$ cat src/rtl/execute_issue_ctrl.sv
// execute_issue_ctrl: 2-entry in-order issue buffer feeding Execute, holding
// multi-cycle instructions for MULTI_LAT cycles and discarding work on flush.
module execute_issue_ctrl #(
    parameter int ADDR_WIDTH = 32,
    parameter int INSN_WIDTH = 32,
    parameter int MULTI_LAT  = 4
) (
    input  logic                  clk,
    input  logic                  rst,
    input  logic                  in_valid,
    output logic                  in_ready,
    input  logic [ADDR_WIDTH-3:0] in_addr,
    input  logic [INSN_WIDTH-1:0] in_insn,
    input  logic                  in_multi,
    input  logic                  flush,
    output logic                  ex_valid,
    output logic [ADDR_WIDTH-3:0] ex_addr,
    output logic [INSN_WIDTH-1:0] ex_insn,
    output logic                  ex_first,
    output logic                  ex_busy,
    output logic [1:0]            occupancy
);
    typedef enum logic {IDLE, MULTI} state_t;

    localparam logic [3:0] LAT_M1 = 4'(MULTI_LAT - 1);

    logic [ADDR_WIDTH-3:0] r_addr [2];
    logic [INSN_WIDTH-1:0] r_insn [2];
    logic [1:0]            r_multi;
    logic                  r_wp;
    logic                  r_rp;
    logic [1:0]            r_count;
    state_t                r_state;
    logic [3:0]            r_cnt;
    logic                  w_pop;
    logic                  w_push;

    assign ex_valid  = r_count != 2'd0;
    assign ex_addr   = r_addr[r_rp];
    assign ex_insn   = r_insn[r_rp];
    assign ex_first  = ex_valid && r_state == IDLE;
    assign ex_busy   = r_state == MULTI;
    assign occupancy = r_count;

    // A head leaves after one cycle, or after the counter reaches the last cycle of a multi.
    assign w_pop    = !flush && ex_valid && (r_state == IDLE ? !r_multi[r_rp] : r_cnt == LAT_M1);
    assign in_ready = !flush && (r_count != 2'd2 || w_pop);
    assign w_push   = in_valid && in_ready;

    always_ff @(posedge clk or posedge rst) begin
        if (rst) begin
            for (int k = 0; k < 2; k++) begin
                r_addr[k] <= '0;
                r_insn[k] <= '0;
            end
            r_multi <= '0;
            r_wp    <= 1'b0;
            r_rp    <= 1'b0;
            r_count <= 2'd0;
            r_state <= IDLE;
            r_cnt   <= 4'd0;
        end else if (flush) begin
            r_wp    <= 1'b0;
            r_rp    <= 1'b0;
            r_count <= 2'd0;
            r_state <= IDLE;
            r_cnt   <= 4'd0;
        end else begin
            if (w_push) begin
                r_addr[r_wp]  <= in_addr;
                r_insn[r_wp]  <= in_insn;
                r_multi[r_wp] <= in_multi;
                r_wp          <= !r_wp;
            end
            if (w_pop)
                r_rp <= !r_rp;
            r_count <= r_count + {1'b0, w_push} - {1'b0, w_pop};
            if (r_state == IDLE && ex_valid && r_multi[r_rp]) begin
                r_state <= MULTI;
                r_cnt   <= 4'd1;
            end else if (r_state == MULTI) begin
                r_state <= r_cnt == LAT_M1 ? IDLE : MULTI;
                r_cnt   <= r_cnt == LAT_M1 ? 4'd0 : r_cnt + 4'd1;
            end
        end
    end
endmodule

$ cat config.mk
export PLATFORM = asap7
export DESIGN_NAME = execute_issue_ctrl
export DESIGN_NICKNAME = d
export VERILOG_FILES = /design/src/rtl/execute_issue_ctrl.sv
export SDC_FILE = /design/constraint.sdc
export NUM_CORES = 1
export LEC_CHECK = 0
export ABC_AREA = 1
export BUFFER_PORTS_ARGS = -buffer_cell BUFx2_ASAP7_75t_R
export CORE_MARGIN = 1
export CORE_UTILIZATION = 50
export CORNER = BC
export CTS_CLUSTER_DIAMETER = 15
export DETAILED_ROUTE_END_ITERATION = 8
export GPL_ROUTABILITY_DRIVEN = 0
export MAX_ROUTING_LAYER = M5
export PLACE_DENSITY = 0.73
export SYNTH_ARGS = -nofsm -noshare
export SYNTH_HDL_FRONTEND = slang
export SYNTH_SLANG_ARGS = --single-unit
export TNS_END_PERCENT = 10
$ cat constraint.sdc
# times in ps, capacitances in fF
create_clock -name clk -period 435 [get_ports clk]
set_input_delay 108.75 -clock clk [delete_from_list [all_inputs] [get_ports clk]]
set_output_delay 108.75 -clock clk [all_outputs]
set_load 5 [all_outputs]
Yosys cells after proc, flatten, opt, wreduce, memory -nomap -nowiden
Cells that the tools add are included.
Widths: inputs -> output; s select.
Operators by class
  $add $sub $neg: 3
  magnitude comparators: 6
  equal/unequal tests: 2
  mux-type cells: 31
  bitwise operators: 4
  reduce and logical (&&, ||, !) cells: 18
Operators with widths (count)
  $mux 32: 4
  $mux 30: 4
  $bwmux 64: 1
  $bwmux 60: 1
  $demux 32 s1: 1
  $demux 30 s1: 1
  $mux 4: 4
  $mux 1: 12
  $logic_and 1x1->1: 8
  $reduce_bool 2->1: 3
  $add 4x1->4 const B: 1
  $eq 4x2->1 const B: 1
  $ge 2x2->1 const B: 2
  $logic_not 1->1: 4
  $lt 1x2->1 const B: 2
  $not 1->2: 2
  $reduce_bool 3->1: 1
  $add 2x1->2: 1
  $bwmux 2: 1
  $lt 2x1->1 const B: 1
  $mux 2: 1
  $ne 2x2->1 const B: 1
  $not 1->1: 2
  $reduce_and 2->1: 1
  other kinds (4): 4
Storage, ports and cells
  register bits: 135
  output and inout port bits: 68
  logic and storage cells: 74

Logic depth before layout (Yosys ltp)
Gate-level depths: netlist (run 1).
  depth in word-level cells: 11
  depth in mapped cells: 12
  gate-level depth less buffers: 10

Worst setup path after synthesis (run 1)
No wires, ideal clock.
  path kind: input port to output port
  from: input port flush
  to: output port in_ready
  arrival time: 178.2 ps
  data required time: 326.2 ps
  slack: 148.1 ps
  stages: 4
  buffers on the path: 0
  cells stage by stage: INVx1 AND2x2 NAND3x2 NAND2x2
Between the ends
  longest elaborated chain between the ends: 5
RTL lines
  from (decl): RTL line 15  | input logic flush,
  $logic_not 1->1 *: RTL line 46, 47
  $logic_and 1x1->1 (2 in series): RTL line 46  | assign w_pop = !flush && ex_valid && (r_state == IDLE ? !r_multi[r_rp] : r_cnt == LAT_M1);
  $logic_or 1x1->1: RTL line 47  | assign in_ready = !flush && (r_count != 2'd2 || w_pop);
  $logic_and 1x1->1 *: RTL line 47
  to (decl): RTL line 11  | output logic in_ready,
Mark *: on every way between the ends. The rest lies on a longest branch, timed or not.

Worst setup path after layout (run 1)
  from: register r_rp
  to: output port ex_insn[7]
Between the ends
  longest elaborated chain between the ends: 4
RTL lines
  from (decl): RTL line 31  | logic r_rp;
  from (signal assigned): RTL line 76  | r_rp <= !r_rp;
  $not 1->2 (not written as such): RTL line 40  | assign ex_insn = r_insn[r_rp];
  $mux 32 (not written as such) (3 in series): RTL line 40
  to (decl): RTL line 18  | output logic [INSN_WIDTH-1:0] ex_insn,
Every way passes these cells. The select of a mux whose other input is x is not followed.

==> results of run 1 <==
[final timing paths]
path / to / slack, ps / startpoint / cells after the start
max: ex_insn[7] / 52 / r_rp$_DFFE_PP0P_ / 4
min: r_insn[18]$_DFFE_PP0P_ / 38 / r_insn[18]$_DFFE_PP0P_ / 1
max reg2reg: r_insn[37]$_DFFE_PP0P_ / 152 / ex_busy$_DFF_PP0_ / 10
min reg2reg: r_insn[18]$_DFFE_PP0P_ / 38 / r_insn[18]$_DFFE_PP0P_ / 1
max in group asynchronous: r_insn[38]$_DFFE_PP0P_ / 254 / rst / 3
min in group asynchronous: r_addr[50]$_DFFE_PP0P_ / 78 / rst / 2
[cells by family (layout without fill, tap and decap cells)]
logic type / after synthesis / in the layout / synth area share, %
AOI/OAI and AO/OA: 199 / 199 / 20.69
xor gates and xnor gates: 3 / 3 / 0.4680
buffers and inverters: 181 / 329 / 9.999
DFF: 135 / 135 / 49.78
other: 1 / 135 / 0.04255
and+or+nand+nor: 216 / 216 / 19.02
[per-layer routing]
metal  wire length, um  share of wire (%)
M2                 666                 37
M3                 867                 49
M4                 164                9.2
M5                  88                4.9
M6                   0                  0
M7                   0                  0
[area by class of cell]
class	instances	area [sq um]
clock buffer	28	5.307
tie	135	5.905
sequential	135	51.18
fill	1099	75.42
timing repair buffer	156	12.22
inverter	141	6.226
clock inverter	4	0.3208
tap	104	3.033
multi-input combinational	418	41.31
[flip-flops by register name, indices dropped and copies added, names as in the netlist]
name,cells
r_rp,1
r_multi,2
r_cnt,4
ex_busy,1
occupancy,2
r_insn,64
r_addr,60
r_wp,1
[cell usage in the layout, fill, tap and decap left out]
master	n
XOR2x2	3
AOI21x1	1
BUFx6f	9
DFFASRHQNx1	135
INVx1	138
NAND2x1	128
TIEHIx1	135
BUFx3	13
INVx3	4
NAND3x2	1
BUFx10	16
OA21x2	3
BUFx2	135
OAI21x1	130
INVx2	2
NAND3x1	1
INVx5	1
BUFx4	1
OR4x1	1
AND2x2	5
BUFx12	2
BUFx8	8
NOR2x1	69
AND3x1	5
NOR3x1	1
AO21x1	65
NOR2x2	1
NAND2x2	4
[critical path, delay by kind of cell (launching register included)]
kind            cells  cell delay, ps
buf+inv             2              74
flops               1              52
simple gates        1              25
compound gates      1              20
[power groups by stage]
stage	Combinational, mW	Sequential [mW]	Clock [mW]
5_1_grt	0.958	0.849	0.540
3_5_place_dp	0.918	0.849	0
3_3_place_gp	0.913	0.846	0
4_1_cts	0.922	0.839	0.525
2_1_floorplan	0.730	0.838	0
6_report	0.914	0.838	0.520
[per-stage QoR]
| stage | setup WS [ps] | util [%] | power [mW] | hold WS, ps |
|---|---|---|---|---|
| finish | 51.65 | 62.46 | 2.272 | 38.30 |
| global route | 45.71 | 62.46 | 2.348 | 39.24 |
| CTS | 55.50 | 62.46 | 2.286 | 38.68 |
| detailed placement | 83.74 | 59.66 | 1.767 | 38.50 |
| global placement | 86.92 | 59.66 | 1.759 | 38.15 |
| floorplan | 74.55 | - | 1.568 | 37.27 |
==> summary.md, run 1 <==
| Metric | Value |
|---|---|
| Status | complete, no violations |
| Root Driver | BUFx4 |
| Nets | between 1,000 and 1,500 |
| Post-synth top area cell | DFFASRHQNx1 |
| Mean post-synth cell area | 0.1399 sq um |
| WL final | 1786 um |
| Placed cell count | 1,089 |
| Cts hold-fix bufs | 0 |
| Critical Path AT | 275 ps |
| Worst hold-check path type | flop to flop |
| Layout area overhead | 22.07% |
| Final Instance Area | 125.5 sq um |
| Clock sinks | 135 |
| Via density per instance | 5.985 |
| Int Pwr | 1.392 mW |
| Global-route wire length before repair | 2990 um |
| M3 Usage GRT | 16.77% |
| Yosys warns | 1 |
| Peak supply drop | approximately 5.4 mV |
| Highest clock rate | between 2000 and 3000 MHz |
| Synth Cell Area | between 100 and 150 sq um |
| CTS tree | done |
| CP max FO | 69 |
| Layer with the highest usage | M2 |
| Synth unique cells | 24 |
| Setup bufs post-CTS | 0 |
| # resized after CTS | 0 |
| Die area | 267.0 sq um |
| Worst Tran Pin Value | 198.3 ps |
| DIE WIDTH | 16.34 um |
| Initial Util | 51.17% |
| Asr flop ratio synth | between 90% and 100% |
| Total Negative Setup Slacks | 0 ps |
| DRC viols | 0 |
| First-pass detailed-route iteration total | 3 |
| Routed vias | between 6,000 and 7,000 |
| M4 Resource Use GR | under 10% |
| Fin crit share | 88.13% |
| GRT Util Overall | 11.23% |
| Top FF cell, synth | DFFASRHQNx1 |
| Initial DRC count | 102 |
| Share of post-route cells with drive strength above 1 | 20.45% |
| Synth top area share | 49.78% |
| Seq pwr share | between 30% and 40% |
| Rows | 52 |
| Worst-path clk slew | between 10 and 15 ps |
| Wirelength per Cell | 1.593 um |
| Max clock buf depth | 2 |
| Leakage | 56.07 nW |
| Port bufs | roughly 130 |
| Final min period | 383.3 ps |
| Synth area leaders | DFFASRHQNx1 50%, OAI21x1 15%, NAND2x1 11%, INVx1 5.9%, NOR2x1 5.9% |
| Setup violators final | 0 |
| Worst endpoint required time | 326 ps |
| Max Clock Skew | ~3.6 ps |
| Crit end category | output pin |
| Most common cell in the netlist | INVx1 |
| Max incr delay on CP | 54 ps |
| CP Launch Type | flop |
| NetSw | 0.8792 mW |
| Core area | roughly 200 sq um |
| H-tree Lvls | 4 |
| Worst skew pair latency | between 60 and 70 ps |
| Routing usage on M2 | 19.58% |
| Comb power frac | 40.2% |
| Dpl cell area | 119.9 sq um |
| Slowest-stage cell, CP | BUFx3 |
| Seq/Total Area, Yosys | 49.78% |
| Critical path cell sequence | BUFx3, NOR2x1, AO21x1, BUFx2 |
| Detail Route Antenna Nets | 0 |
| Post-route non-filler standard cell count | 1,121 |
| Grt total ovfl | 0 |
| Post-Syn Instances | 735 |
| #FFs+latches synth | 135 |
| Inserted Diodes | 0 |
| Clock power frac | 22.9% |
| Total CTS buffers | 17 |
| Max-cap violations | 0 |
| Number of global-route vias before repair | approximately 6,400 |
| Crit Path Class | flop to output pin |
| DPL Wire Length | 1310 um |
| Largest net degree at the start of global routing | just under 80 |
| Die extent in y | roughly 16 um |
| Switching Share | between 30% and 40% |
| Final Hold Viols | 0 |
| Slew headroom | 38.03% |
| # IOs | between 100 and 150 |
| Pwr Density | 18,100 nW/um^2 |
| Top post-synthesis cells by count | 139 x INVx1, 135 x DFFASRHQNx1, 130 x OAI21x1, 128 x NAND2x1, 69 x NOR2x1 |
| RSZ-0062 raised after global routing | no |
| Count of final max-slew check failures | 0 |
No activity file was read; power rests on OpenSTA's default activity.
==> run 2, diff against run 1 <==
CELL_PAD_IN_SITES_DETAIL_PLACEMENT = 0   (was unset)
CELL_PAD_IN_SITES_GLOBAL_PLACEMENT = 2   (was unset)
CORE_MARGIN = 1.2   (was 1)
CORE_UTILIZATION = 38   (was 50)
PLACE_DENSITY = unset   (was 0.73)
PLACE_DENSITY_LB_ADDON = 0.1   (was unset)
==> summary.md, run 2 (same netlist as run 1, synthesis figures left out) <==
| Metric | Value |
|---|---|
| RSZ-0062 raised after global routing | no |
| Crit end category | output pin |
| Routed vias | 6,616 (-1.4%) |
| Total Negative Setup Slacks | 0 ps (unchanged) |
| # resized after CTS | 0 (unchanged) |
| Final Hold Viols | 0 (unchanged) |
| Initial DRC count | 63 (-38%) |
| Die area | 355.2 sq um (+33%) |
| CP Launch Type | flop |
| Max Clock Skew | 3.979 ps (+0.3991 ps) |
| Status | complete, no violations |
| Worst endpoint required time | 326 ps (about the same) |
| Core area | 265.1 sq um (+32%) |
| Post-route non-filler standard cell count | 1,129 (+0.71%) |
| Most flop-heavy register | r_insn |
| CP max FO | 52 (-25%) |
| Hold path depth | 1 (unchanged) |
| Global-route wire length before repair | 3088 um (+3.3%) |
| DRC viols | 0 (unchanged) |
| Critical Path AT | 262 ps (-13 ps) |
| Commonest non-fill, non-tap cells in the layout | 138 x INVx1, 135 x DFFASRHQNx1, 135 x TIEHIx1 |
| Clock sinks | 135 (unchanged) |
| Worst Tran Pin Value | 153.3 ps (-45.00 ps) |
| Share of post-route cells with drive strength above 1 | 19.82% (-0.63 points) |
| Count of final max-slew check failures | 0 (unchanged) |
| WL final | 1875 um (+5.0%) |
| Max FFs per register | 64 (unchanged) |
| Most common cell after layout, fill and taps aside | INVx1 |
| Setup violators final | 0 (unchanged) |
| Highest clock rate | 2699 MHz (+3.5%) |
| Peak supply drop | 6.243 mV (+16%) |
| Max clock buf depth | 2 (unchanged) |
| Root Driver | BUFx4 |
| Slew headroom | 52.09% (+14 points) |
| Port bufs | 134 (unchanged) |
| Number of global-route vias before repair | 6,338 (-1.3%) |
| Wirelength per Cell | 1.661 um (+4.2%) |
| Cts hold-fix bufs | 0 (unchanged) |
| Rows | 60 (+15%) |
| Die extent in y | 18.85 um (+15%) |
| Final min period | 370.5 ps (-12.82 ps) |
| Nets | 1,063 (-0.75%) |
| Crit Path Class | flop to output pin |
| Largest net degree at the start of global routing | 74 (-3.9%) |
| Via density per instance | 5.860 (-2.1%) |
| WHS | 38.24 ps (-0.05600 ps) |
| CTS tree | done |
| Pwr Density | 17,830 nW/um^2 (-1.5%) |
| Fin crit share | 85.18% (-2.9 points) |
| Grt total ovfl | 0 (unchanged) |
| First-pass detailed-route iteration total | 3 (unchanged) |
| Placed cell count | 1,097 (+0.73%) |
| DPL Wire Length | 1351 um (+3.2%) |
| Inserted Diodes | 0 (unchanged) |
| Initial Util | 38.78% (-12 points) |
| Worst skew pair latency | 62 ps (about the same) |
| Setup bufs post-CTS | 0 (unchanged) |
| Worst-path clk slew | 12 ps (about the same) |
| H-tree Lvls | 4 (unchanged) |
| Worst hold-check path type | flop to flop |
| # IOs | 135 (unchanged) |
| Regs by FF count | r_insn: 64 flops, r_addr: 60 flops, r_cnt: 4 flops |
| Total CTS buffers | 17 (unchanged) |
| Leakage | 54.77 nW (-2.3%) |
| R2R cell count | 10 (unchanged) |
| GRT Util Overall | 8.656% (-2.6 points) |
| Layout area overhead | 21.29% |
| DIE WIDTH | 18.85 um (+15%) |
| Fillers | 1,555 (+41%) |
| Detail Route Antenna Nets | 0 (unchanged) |
| Max-cap violations | 0 (unchanged) |
run 2: changes by cell type in the layout (fill, tap and decap cells not counted), sizes merged:
cell,previous run,this run
BUF,184,168
INV,145,153
run 2: layout make-up:
cell class / count / area, sq um / area share [%]
Clock buffer: 20 / 3.951 / 3.169
Sequential cell: 135 / 51.18 / 41.04
Multi-Input combinational cell: 418 / 41.31 / 33.13
Timing Repair Buffer: 148 / 11.52 / 9.238
Clock inverter: 12 / 1.108 / 0.8887
Tap cell: 120 / 3.499 / 2.806
Inverter: 141 / 6.226 / 4.993
Tie cell: 135 / 5.905 / 4.736
run 2: worst paths after layout:
path	from	endpoint	slack, ps
max	r_rp$_DFFE_PP0P_	ex_insn[8]	64
min in group asynchronous	rst	r_addr[21]$_DFFE_PP0P_	66
min reg2reg	r_insn[28]$_DFFE_PP0P_	r_insn[28]$_DFFE_PP0P_	38
max reg2reg	ex_busy$_DFF_PP0_	r_addr[52]$_DFFE_PP0P_	159
min	r_insn[28]$_DFFE_PP0P_	r_insn[28]$_DFFE_PP0P_	38
max in group asynchronous	rst	r_insn[58]$_DFFE_PP0P_	270
run 2: report_power, final:
group | leakage (nW) | internal, mW | switching (mW)
logic | 34.7 | 0.348 | 0.559
clock network | 4.59 | 0.271 | 0.210
registers | 15.5 | 0.701 | 0.134
total | 54.8 | 1.32 | 0.903
run 2: stage by stage:
stage          setup WS, ps  utilization (%)  cell area [sq um]  power [mW]
6_report              64.47            47.04              124.7       2.223
5_1_grt               58.11            47.04              124.7       2.309
4_1_cts               71.40            47.04              124.7       2.248
3_5_place_dp          92.69            45.13              119.6       1.765
3_3_place_gp          93.20            45.13              119.6       1.764
2_1_floorplan         74.55                -              108.7       1.568
run 2: worst max-delay path: stages, from the launching register on:
cell and delay [ps]:
DFFASRHQNx1 55, BUFx3 47, NOR2x1 23, AO21x1 20, BUFx2 20
run 2: per-layer routing:
| metal | part of all wire, % | routed length [um] | track usage (%) | up-vias |
|---|---|---|---|---|
| M7 | 0 | 0 | - | - |
| M6 | 0 | 0 | - | 0 |
| M5 | 4.3 | 80 | 2.330 | 0 |
| M4 | 6.3 | 118 | 2.567 | 87 |
| M3 | 47 | 890 | 12.89 | 261 |
| M2 | 42 | 786 | 14.89 | 3639 |
| M1 | - | - | - | 2629 |
==> run 3, diff against run 2 <==
CORE_UTILIZATION = 39   (was 38)
CTS_BUF_LIST = BUFx8_ASAP7_75t_R   (was unset)
==> summary.md, run 3 (same netlist as run 1, synthesis figures left out) <==
| Metric | Value |
|---|---|
| Status | complete, no violations |
| Worst endpoint required time | 326 ps (about the same) |
| Die extent in y | 18.64 um (-1.1%) |
| Pwr Density | 17,370 nW/um^2 (-2.6%) |
| Count of final max-slew check failures | 0 (unchanged) |
| Worst Tran Pin Value | 154.1 ps (+0.8144 ps) |
| Cts hold-fix bufs | 0 (unchanged) |
| Layout area overhead | 20.66% |
| # IOs | 135 (unchanged) |
| First-pass detailed-route iteration total | 3 (unchanged) |
| Grt total ovfl | 0 (unchanged) |
| Reg-to-Reg Start | ex_busy$_DFF_PP0_ |
| Initial Util | 39.97% (+1.2 points) |
| Detail Route Antenna Nets | 0 (unchanged) |
| Overall Power | 2.154 mW (-3.1%) |
| Final core occ | 48.23% (+1.2 points) |
| Worst flop-to-flop path endpoint | r_addr[50]$_DFFE_PP0P_ |
| M3 routed WL | 879 um (-1.2%) |
| Fin crit share | 82.15% (-3.0 points) |
| Nets | 1,064 (+0.094%) |
| M4 WL post-DR | 123 um (+4.2%) |
| Most flop-heavy register | r_insn |
| Via density per instance | 5.838 (-0.38%) |
| Setup violators final | 0 (unchanged) |
| Slew headroom | 51.84% (-0.25 points) |
| Final min period | 357.4 ps (-13.16 ps) |
| Crit end category | output pin |
| Port bufs | 134 (unchanged) |
| Max FFs per register | 64 (unchanged) |
| Slack of the worst reg-to-reg path | 161 ps (+2 ps) |
| H-tree Lvls | 4 (unchanged) |
| Largest net degree at the start of global routing | 70 (-5.4%) |
| WL final | 1883 um (+0.43%) |
| R2R cell count | 10 (unchanged) |
| Worst hold-check path type | flop to flop |
| Worst-path clk slew | 12 ps (about the same) |
| Routed vias | 6,579 (-0.56%) |
| Final Instance Area | 124.0 sq um (-0.51%) |
| Share of post-route cells with drive strength above 1 | 19.72% (-0.099 points) |
| Total CTS buffers | 17 (unchanged) |
| Final Hold Viols | 0 (unchanged) |
| Highest clock rate | 2798 MHz (+3.7%) |
| RSZ-0062 raised after global routing | no |
| M2 WL | 800 um (+1.8%) |
| CP max FO | 56 (+7.7%) |
| # resized after CTS | 0 (unchanged) |
| Fillers | 1,516 (-2.5%) |
| Total Negative Setup Slacks | 0 ps (unchanged) |
| DIE WIDTH | 18.64 um (-1.1%) |
| Hold wc startpoint | r_addr[28]$_DFFE_PP0P_ |
| Most common cell after layout, fill and taps aside | INVx1 |
| Number of global-route vias before repair | 6,212 (-2.0%) |
| Inserted Diodes | 0 (unchanged) |
| Die area | 347.3 sq um (-2.2%) |
| Crit Path Class | flop to output pin |
| Max Clock Skew | 3.791 ps (-0.1872 ps) |
| Worst skew pair latency | 48 ps (-14 ps) |
| DRC viols | 0 (unchanged) |
| Commonest non-fill, non-tap cells in the layout | 139 x INVx1, 135 x DFFASRHQNx1, 135 x TIEHIx1 |
| Max clock buf depth | 2 (unchanged) |
| GRT Util Overall | 8.800% (+0.14 points) |
| Setup bufs post-CTS | 0 (unchanged) |
| Dpl cell area | 119.7 sq um (about the same) |
| CP Launch Type | flop |
| DPL Wire Length | 1349 um (-0.19%) |
| Core area | 257.2 sq um (-3.0%) |
| Max-cap violations | 0 (unchanged) |
| Global-route wire length before repair | 3026 um (-2.0%) |
| Hold path depth | 1 (unchanged) |
| Root Driver | BUFx8 |
| Peak supply drop | 6.014 mV (-3.7%) |
| Wirelength per Cell | 1.671 um (+0.60%) |
| Final WS setup | 77.63 ps (+13.16 ps) |
| CTS tree | done |
| Rows | 59 (-1.7%) |
| Initial DRC count | 128 (+100%) |
| Critical Path AT | 249 ps (-13 ps) |
| Hold path endpoint | r_addr[28]$_DFFE_PP0P_ |
| Regs by FF count | r_insn: 64 flops, r_addr: 60 flops, r_cnt: 4 flops |
| Leakage | 53.97 nW (-1.5%) |
| Worst slack, placed | 90.24 ps (-2.446 ps) |
| Clock sinks | 135 (unchanged) |
-- run 3: area by class of cell --
class	instances	area, sq um	share of cell area (%)
inverters	141	6.226	5.019
tie cells	135	5.905	4.760
multi-input cells	418	41.31	33.30
well taps	118	3.441	2.774
clock inverters	11	0.8894	0.7170
clock buffers	20	3.499	2.821
flip-flops and latches	135	51.18	41.26
repair buffers	149	11.61	9.356
-- run 3: metrics by stage --
| stage | hold WS (ps) | std cells |
|---|---|---|
| floorplan | 37.27 | 869 |
| global placement | 38.14 | 1096 |
| detailed placement | 38.50 | 1096 |
| CTS | 38.74 | 1127 |
| global route | 39.23 | 1127 |
| finish | 38.34 | 1127 |
-- run 3: worst max-delay path, stage by stage (launching register included) --
cell	delay (ps)
DFFASRHQNx1	55
BUFx3	53
NOR2x1	23
AO21x1	20
BUFx2	20
-- run 3: worst max path at each step --
| stage | startpoint | end | slack, ps |
|---|---|---|---|
| after floorplan | rst | ex_busy$_DFF_PP0_ | 75 |
| after detailed placement | flush | r_addr[50]$_DFFE_PP0P_ | 90 |
| after global placement | flush | r_insn[38]$_DFFE_PP0P_ | 92 |
| after CTS | r_rp$_DFFE_PP0P_ | ex_addr[29] | 82 |
| final | r_rp$_DFFE_PP0P_ | ex_insn[10] | 78 |
| after global routing | r_rp$_DFFE_PP0P_ | ex_insn[10] | 69 |
-- run 3: power breakdown --
part | leakage (nW) | internal, mW | switching [mW] | total (mW)
combinational | 34.8 | 0.350 | 0.561 | 0.911
clock | 3.68 | 0.220 | 0.189 | 0.409
sequential | 15.5 | 0.701 | 0.133 | 0.834
-- run 3: per-layer routing --
metal	share of wire, %	GRT usage, %
M6	0	-
M3	47	13.03
M5	4.2	2.282
M7	0	-
M2	42	15.71
M4	6.5	2.240
